===== config.mk =====
export PLATFORM = ihp-sg13g2
export DESIGN_NAME = reset_fanout_sequencer_flat
export DESIGN_NICKNAME = d
export VERILOG_FILES = /design/src/rtl/reset_fanout_sequencer_if.sv /design/src/rtl/reset_fanout_sequencer.sv /design/src/flat_wrapper.sv
export SDC_FILE = /design/constraint.sdc
export NUM_CORES = 1
export LEC_CHECK = 0
export BUFFER_PORTS_ARGS = -buffer_cell sg13g2_buf_2
export CAP_MARGIN = 20
export CORE_UTILIZATION = 65
export CTS_CLUSTER_DIAMETER = 100
export DETAILED_ROUTE_END_ITERATION = 6
export MAX_ROUTING_LAYER = Metal4
export PLACE_DENSITY = 0.87
export SYNTH_ARGS = -nofsm -noshare
export SYNTH_HDL_FRONTEND = slang
export SYNTH_SLANG_ARGS = --single-unit

===== constraint.sdc =====
create_clock -name clock -period 2.3 [get_ports clock]
set_input_delay 0.46 -clock clock [delete_from_list [all_inputs] [get_ports clock]]
set_output_delay 0.46 -clock clock [all_outputs]
set_load 0.05 [all_outputs]

===== src/rtl/reset_fanout_sequencer_if.sv =====
// Request/status bundle between the subsystem reset source and the
// reset fanout sequencer. Optional macro RESET_FANOUT_SEQUENCER_ACK_EN
// adds the per-domain ch_ready acknowledge.
interface reset_fanout_sequencer_if #(
    parameter int NUM_CH = 3
);
    logic              req_reset;
    logic [NUM_CH-1:0] sw_reset;
    logic [NUM_CH-1:0] ch_reset;
    logic              all_released;

`ifdef RESET_FANOUT_SEQUENCER_ACK_EN
    logic [NUM_CH-1:0] ch_ready;

    modport master (
        output req_reset,
        output sw_reset,
        output ch_ready,
        input  ch_reset,
        input  all_released
    );

    modport slave (
        input  req_reset,
        input  sw_reset,
        input  ch_ready,
        output ch_reset,
        output all_released
    );
`else
    modport master (
        output req_reset,
        output sw_reset,
        input  ch_reset,
        input  all_released
    );

    modport slave (
        input  req_reset,
        input  sw_reset,
        output ch_reset,
        output all_released
    );
`endif
endinterface


===== src/rtl/reset_fanout_sequencer.sv =====
// Reset fanout sequencer: distributes one upstream reset request to NUM_CH
// domains with a minimum-assertion stretch, staggered per-channel release
// and per-channel software reset pulses. All outputs are registered.
// Optional macro RESET_FANOUT_SEQUENCER_ACK_EN: release of the next channel
// (and entry into RUN) additionally waits for the ch_ready acknowledge of
// the most recently released channel, and all_released requires &ch_ready.
module reset_fanout_sequencer #(
    parameter int NUM_CH  = 3,
    parameter int STRETCH = 4,
    parameter int STAGGER = 2,
    parameter int CNT_W   = 8
) (
    input  logic                     clock,
    input  logic                     reset,
    reset_fanout_sequencer_if.slave  bus
);

    localparam int IDX_W = (NUM_CH > 1) ? $clog2(NUM_CH) : 1;

    localparam logic [IDX_W-1:0] LAST_IDX     = IDX_W'(NUM_CH - 1);
    localparam logic [CNT_W-1:0] STRETCH_C    = CNT_W'(STRETCH);
    localparam logic [CNT_W-1:0] STRETCH_LAST = CNT_W'(STRETCH - 1);
    localparam logic [CNT_W-1:0] STAGGER_C    = CNT_W'(STAGGER);

    typedef enum logic [1:0] {
        ST_ASSERT,
        ST_STRETCH,
        ST_RELEASE,
        ST_RUN
    } state_t;

    state_t            state;
    state_t            state_next;
    logic [CNT_W-1:0]  cnt;
    logic [CNT_W-1:0]  cnt_next;
    logic [IDX_W-1:0]  idx;
    logic [IDX_W-1:0]  idx_next;
    logic [IDX_W-1:0]  idx_inc;
    logic [NUM_CH-1:0] ch_reset_q;
    logic [NUM_CH-1:0] ch_next;
    logic              all_released_q;
    logic              all_released_next;
    logic              release_done;
    logic              step_ok;
    logic              ready_all;
    logic [CNT_W-1:0]  sw_cnt      [NUM_CH];
    logic [CNT_W-1:0]  sw_cnt_next [NUM_CH];

    // Acknowledge qualifiers; tie off to "always ready" when the handshake is absent
`ifdef RESET_FANOUT_SEQUENCER_ACK_EN
    assign step_ok   = bus.ch_ready[idx];
    assign ready_all = &bus.ch_ready;
`else
    assign step_ok   = 1'b1;
    assign ready_all = 1'b1;
`endif

    // Next-state, counter and output computation; req_reset overrides the state path last
    always_comb begin
        state_next   = state;
        cnt_next     = cnt;
        idx_next     = idx;
        ch_next      = ch_reset_q;
        sw_cnt_next  = sw_cnt;
        release_done = 1'b0;
        idx_inc      = idx + 1'b1;

        case (state)
            ST_ASSERT: begin
                ch_next  = '1;
                cnt_next = '0;
                idx_next = '0;
                if (!bus.req_reset) begin
                    state_next = ST_STRETCH;
                end
            end

            ST_STRETCH: begin
                ch_next = '1;
                if (cnt >= STRETCH_LAST) begin
                    state_next = ST_RELEASE;
                    cnt_next   = '0;
                    idx_next   = '0;
                end else begin
                    cnt_next = cnt + 1'b1;
                end
            end

            ST_RELEASE: begin
                if (cnt == '0) begin
                    ch_next[0] = 1'b0;
                    cnt_next   = CNT_W'(1);
`ifndef RESET_FANOUT_SEQUENCER_ACK_EN
                    if (NUM_CH == 1) begin
                        release_done = 1'b1;
                    end
`endif
                end else if ((idx != LAST_IDX) && (cnt >= STAGGER_C) && step_ok) begin
                    ch_next  = ch_reset_q & ~(NUM_CH'(1) << idx_inc);
                    idx_next = idx_inc;
                    cnt_next = CNT_W'(1);
`ifndef RESET_FANOUT_SEQUENCER_ACK_EN
                    if (idx_inc == LAST_IDX) begin
                        release_done = 1'b1;
                    end
`endif
                end else begin
`ifdef RESET_FANOUT_SEQUENCER_ACK_EN
                    if ((idx == LAST_IDX) && bus.ch_ready[NUM_CH-1]) begin
                        release_done = 1'b1;
                    end
`endif
                    if (cnt < STAGGER_C) begin
                        cnt_next = cnt + 1'b1;
                    end
                end
                if (release_done) begin
                    state_next = ST_RUN;
                    cnt_next   = '0;
                    idx_next   = '0;
                end
            end

            ST_RUN: begin
                for (int i = 0; i < NUM_CH; i++) begin
                    ch_next[i] = (sw_cnt[i] != '0);
                    if (bus.sw_reset[i]) begin
                        sw_cnt_next[i] = STRETCH_C;
                    end else if (sw_cnt[i] != '0) begin
                        sw_cnt_next[i] = sw_cnt[i] - 1'b1;
                    end
                end
            end

            default: begin
                state_next = ST_ASSERT;
                ch_next    = '1;
            end
        endcase

        if (bus.req_reset) begin
            state_next  = ST_ASSERT;
            cnt_next    = '0;
            idx_next    = '0;
            sw_cnt_next = '{default: '0};
        end

        all_released_next = (ch_next == '0) && ((state == ST_RUN) || release_done) && ready_all;
    end

    // State, counters and registered outputs with synchronous reset
    always_ff @(posedge clock) begin
        if (reset) begin
            state          <= ST_ASSERT;
            cnt            <= '0;
            idx            <= '0;
            ch_reset_q     <= '1;
            all_released_q <= 1'b0;
            sw_cnt         <= '{default: '0};
        end else begin
            state          <= state_next;
            cnt            <= cnt_next;
            idx            <= idx_next;
            ch_reset_q     <= ch_next;
            all_released_q <= all_released_next;
            sw_cnt         <= sw_cnt_next;
        end
    end

    assign bus.ch_reset     = ch_reset_q;
    assign bus.all_released = all_released_q;

endmodule

===== src/flat_wrapper.sv =====
// flat-port wrapper written by rule: the top's interface ports become plain ports
module reset_fanout_sequencer_flat 
#(
    parameter int NUM_CH  = 3,
    parameter int STRETCH = 4,
    parameter int STAGGER = 2,
    parameter int CNT_W   = 8
)
  (clock, reset, bus_req_reset, bus_sw_reset, bus_ch_reset, bus_all_released);
  reset_fanout_sequencer_if #(.NUM_CH(NUM_CH)) bus_i ();
  input  logic clock;
  input  logic reset;
  input wire logic [$bits(bus_i.req_reset)-1:0] bus_req_reset;
  input wire logic [$bits(bus_i.sw_reset)-1:0] bus_sw_reset;
  output wire logic [$bits(bus_i.ch_reset)-1:0] bus_ch_reset;
  output wire logic [$bits(bus_i.all_released)-1:0] bus_all_released;
  assign bus_i.req_reset = bus_req_reset;
  assign bus_i.sw_reset = bus_sw_reset;
  assign bus_ch_reset = bus_i.ch_reset;
  assign bus_all_released = bus_i.all_released;
  reset_fanout_sequencer #(.NUM_CH(NUM_CH), .STRETCH(STRETCH), .STAGGER(STAGGER), .CNT_W(CNT_W)) u_core (.clock(clock), .reset(reset), .bus(bus_i));
endmodule

==> results_dict.tcl, run 1 <==
set metrics [dict create \
    timing.final.crit_share 0.562 \
    mostFrequentLayoutCells "dfrbpq_1 (40), tiehi (40), nor2_1 (32)" \
    drive_above_1_share 0.100 \
    maxSlewHeadroom 0.878 \
    cts.sinks 40 \
    drv_slew 0 \
    synth_seq_cells 40 \
    skew_ns 0.00588 \
    tightest_slew_ns 0.307 \
    fp.dieW_um 113 \
    fin_setup_tns_ns 0 \
    tap_cells 0 \
    cp_slowest_stage_delay_ns 0.27 \
    clkTransAtPathRegs_ns 0.04 \
    antennaDiodeCount 0 \
    wirelength_mm 6.07 \
    start_util 0.675 \
    setup_viol 0 \
    die_height_um 113 \
    first_pass_iters 4 \
    post_drt_wl_per_cell_um 19.6 \
    period_minus_slack_ns 1.29 \
    place.gp.congestion 0.555 \
    areaGrowthSynthToFinish_pct 12.2 \
    peakVddDrop_mv 2.26 \
    worst_setup_path_start_kind "flip-flop" \
    synth_warnings 1 \
    cts_buffer_depth 2 \
    synth_seq_area_share 0.494 \
    whs_ns 0.295 \
    track_usage 0.101 \
    core_area_mm2 0.00588 \
    crit_chain "nand2_1 -> buf_1 -> nor2_1 -> nand3_1 -> a21oi_1" \
    cp_max_fo 8 \
    cts_buffers 9 \
    first_global_vias 1891 \
    drv_fanout 0 \
    ant_nets 0 \
    crit_buf_inv 1 \
    post_cts_resized 0 \
    cts.htree.levels 3 \
    worst-setup-path-type "reg2reg" \
    final_util 0.757 \
    grt-ovfl-total 0 \
    total_power_mw 1.26 \
    p_leak_nw 111 \
    worstPathArrival_ns 1.39 \
    outcome "completed" \
    grt_first_pass_wirelength_mm 10.3 \
    worstSkewPairLatency_ns 0.22 \
    cp-end-kind "flip-flop" \
    ioPinCount 10 \
    root_buffer "buf_4" \
    routed-via-count 1895 \
    numPortBuffers 9 \
    rsz0062_at_grt "false" \
    synth_area_per_cell_um2 15.8 \
    maxCapViolCount 0 \
    crit_required_ns 2.40 \
    dp_hpwl_mm 4.61 \
    vias_per_cell 6.13 \
    max_freq_mhz 774 \
    path_delay_family "simple AND/OR/NAND/NOR gates" \
    rows 20 \
    syn_inst 251 \
    die_area_mm2 0.0128 \
    hold_class "reg2reg" \
    postCtsHoldBufs 0 \
    cp_slowest_cell "nand2_1" \
    cts_tree "done" \
    cts_setup_buffers 0 \
    fin_nets 317 \
    ys_types 31 \
    grt_antenna_before_repair 0 \
    grt_max_degree 9 \
    p_per_area_mw_per_mm2 282 \
    hold_violations 0 \
    drcViolationCount 0 \
    syn_area_mm2 0.00397 \
    drt_iter0_markers 107 \
]
-- cells by family after synthesis --
kind of cell           after synthesis  synth area share
AOI/OAI and AO/OA                   74             0.182
buffers and inverters               22            0.0403
DFF                                 40             0.494
muxes                                1           0.00458
other                                1           0.00183
and+or+nand+nor                    113             0.277
-- synthesized netlist by cell type (all sizes together) --
| cell | n | share of area |
|---|---|---|
| dfrbpq | 40 | 0.49 |
| nor2 | 34 | 0.064 |
| o21ai | 29 | 0.066 |
| a21oi | 24 | 0.055 |
| nor3 | 19 | 0.043 |
| a22oi | 15 | 0.041 |
| inv | 12 | 0.017 |
| buf | 10 | 0.023 |
| nand2 | 9 | 0.018 |
| nor4 | 9 | 0.041 |
| nand3 | 8 | 0.018 |
| and2 | 7 | 0.016 |
| nand2b | 7 | 0.016 |
| and3 | 6 | 0.019 |
| nor2b | 5 | 0.013 |
| a21o | 4 | 0.013 |
| nand3b | 3 | 0.0096 |
| or2 | 3 | 0.0069 |
| a221oi | 2 | 0.0073 |
| and4 | 1 | 0.0037 |
| mux2 | 1 | 0.0046 |
| or3 | 1 | 0.0032 |
| or4 | 1 | 0.0037 |
| tiehi | 1 | 0.0018 |
-- path summary, 6_finish.rpt --
| check | slack (ns) | to | startpoint | depth (start not counted) |
|---|---|---|---|---|
| setup / recovery | 1.01 | u_core.sw_cnt[6] | u_core.state[0] | 5 |
| hold / removal | 0.29 | u_core.cnt[7] | u_core.cnt[7] | 1 |
| setup reg to reg | 1.01 | u_core.sw_cnt[6] | u_core.state[0] | 5 |
| hold reg to reg | 0.29 | u_core.cnt[7] | u_core.cnt[7] | 1 |
-- per-stage QoR --
step / cell area [µm²] / cells / setup WS (ns)
4_1_cts: 4450 / 309 / 1.01
2_1_floorplan: 4250 / 290 / 1.20
5_1_grt: 4450 / 309 / 0.881
3_5_place_dp: 4320 / 300 / 0.995
3_3_place_gp: 4320 / 300 / 1.03
6_report: 4450 / 309 / 1.01
-- routing by layer --
metal	part of all wire	global-route usage	wire (µm)
Metal5	0	-	0
Metal3	0.43	0.115	2630
Metal4	0.051	0	312
Metal2	0.52	0.185	3130
-- final cells by class --
class                   count  area [µm²]
multi-input cells         188        1840
fillers                   259        1430
repair buffers             20         161
clock buffers               9         131
flip-flops and latches     40        1960
tie cells                  40         290
inverters                  12        67.1
-- state kept, by name, indices dropped and copies added (netlist names) --
signal / flops
u_core.bus.all_released: 1
u_core.state: 2
u_core.cnt: 8
u_core.bus.ch_reset: 3
u_core.idx: 2
u_core.sw_cnt: 24
-- power by group --
part	internal, mW	switching [mW]
clock network	0.143	0.143
registers	0.933	0.00174
logic	0.0102	0.0252
total	1.09	0.169
Note: power is estimated with default switching activity, not from simulation.
==> inputs of run 2 (changes only) <==
CORE_UTILIZATION = 60   (was 65)
PLACE_DENSITY = 0.81   (was 0.87)
clock period = 1.3 ns   (was 2.3 ns; I/O delays follow)
==> run 2 against run 1 <==
Non-clock buffer count grew 4. Sequential share of layout area shrank 0.29 points. Wire length shrank 2.4%. Clock skew is essentially flat. Highest routed layer unchanged.
==> results_dict.tcl, run 2 (same netlist as run 1, synthesis figures left out) <==
set metrics [dict create \
    final_util 0.700 \
    vias_per_cell 6.02 \
    areaGrowthSynthToFinish_pct 12.9 \
    cp-end-kind "flip-flop" \
    clkTransAtPathRegs_ns 0.04 \
    mostFrequentLayoutCells "dfrbpq_1 (40), tiehi (40), nor2_1 (32)" \
    die_area_mm2 0.0135 \
    setup_viol 0 \
    largest_register "u_core.sw_cnt" \
    worstPathArrival_ns 1.25 \
    fin_setup_tns_ns 0 \
    fp.dieW_um 116 \
    start_util 0.620 \
    drcViolationCount 0 \
    max_freq_mhz 873 \
    largest_register_ffs 24 \
    cts_tree "done" \
    dpl_worst_slack_ns 0.176 \
    route.metal4.wl_um 112 \
    post_cts_resized 0 \
    grt_first_pass_wirelength_mm 10.3 \
    hold_class "in2reg" \
    maxSlewHeadroom 0.886 \
    stdcell_area_mm2 0.00448 \
    cp_max_fo 6 \
    rsz0062_at_grt "false" \
    grt_max_degree 9 \
    cp_slowest_cell "nor4_2" \
    drive_above_1_share 0.0990 \
    dp_hpwl_mm 4.50 \
    dpl_cell_area_mm2 0.00435 \
    fin_nets 321 \
    root_buffer "buf_4" \
    tightest_slew_ns 0.285 \
    drt_iter0_markers 73 \
    rows 21 \
    wirelength_mm 5.92 \
    final.fill_count 324 \
    ant_nets 0 \
    peakVddDrop_mv 3.70 \
    grt_antenna_before_repair 0 \
    period_minus_slack_ns 1.15 \
    first_pass_iters 4 \
    post_drt_wl_per_cell_um 18.9 \
    crit_chain "nor4_2 -> and3_1 -> nor2b_2 -> nand3_1 -> a21oi_1" \
    antennaDiodeCount 0 \
    multi_input_area_mm2 0.00184 \
    setup_slack_ns 0.155 \
    path_delay_family "simple AND/OR/NAND/NOR gates" \
    first_global_vias 1930 \
    cts.sinks 40 \
    p_per_area_mw_per_mm2 498 \
    worst-setup-path-type "reg2reg" \
    crit_buf_inv 0 \
    cts.htree.levels 3 \
    skew_ns 0.00545 \
    die_height_um 116 \
    numPortBuffers 9 \
    cts_setup_buffers 0 \
    regArea_mm2 0.00196 \
    core_area_mm2 0.00640 \
    ioPinCount 10 \
    crit_required_ns 1.41 \
    place.gp.congestion 0.575 \
    tap_cells 0 \
    metal3_length_mm 2.62 \
    postCtsHoldBufs 0 \
    routed-via-count 1885 \
    cp_slowest_stage_delay_ns 0.29 \
    grt-ovfl-total 0 \
    drv_slew 0 \
    outcome "completed" \
    track_usage 0.0925 \
    worst_setup_path_start_kind "flip-flop" \
    hold_violations 0 \
    timing.final.crit_share 0.881 \
    drv_fanout 0 \
    wirelength_metal2_mm 3.18 \
    maxCapViolCount 0 \
    worstSkewPairLatency_ns 0.23 \
    whs_ns 0.229 \
    cts_buffers 9 \
    cts_buffer_depth 2 \
    p_leak_nw 136 \
]
-- run 2: path summary, 6_finish.rpt --
kind / endpoint / startpoint / slack [ns] / cells after the start
worst min register to register: u_core.cnt[7] / u_core.cnt[7] / 0.29 / 1
worst min-delay path: u_core.bus.ch_reset[2] / reset / 0.23 / 3
worst max register to register: u_core.sw_cnt[22] / u_core.sw_cnt[17] / 0.15 / 5
worst max-delay path: u_core.sw_cnt[22] / u_core.sw_cnt[17] / 0.15 / 5
-- run 2: layout make-up --
cell class              count  share of cell area
clock buffers               9              0.0292
inverters                  12              0.0150
multi-input cells         188               0.411
flip-flops and latches     40               0.438
tie cells                  40              0.0648
repair buffers             24              0.0425
-- run 2: per-stage QoR --
step | total power [mW] | std cells
2_1_floorplan | 1.72 | 290
3_3_place_gp | 1.74 | 304
3_5_place_dp | 1.74 | 304
4_1_cts | 2.25 | 313
5_1_grt | 2.30 | 313
6_report | 2.23 | 313
-- run 2: worst reg2reg max path, stage delays in order (launching register included) --
cell,delay [ns]
dfrbpq_1,0.22
nor4_2,0.29
and3_1,0.22
nor2b_2,0.13
nand3_1,0.09
a21oi_1,0.08
-- run 2: metal layers --
layer,vias up,share of wire,global-route usage
Metal3,43,0.44,0.101
Metal5,-,0,-
Metal4,0,0.019,0
Metal2,825,0.54,0.173
Metal1,1017,-,-
-- run 2: power breakdown --
part	switching, mW	total (mW)	internal [mW]
clock network	0.260	0.514	0.253
registers	0.00204	1.65	1.65
logic	0.0464	0.0654	0.0190
total	0.309	2.23	1.92
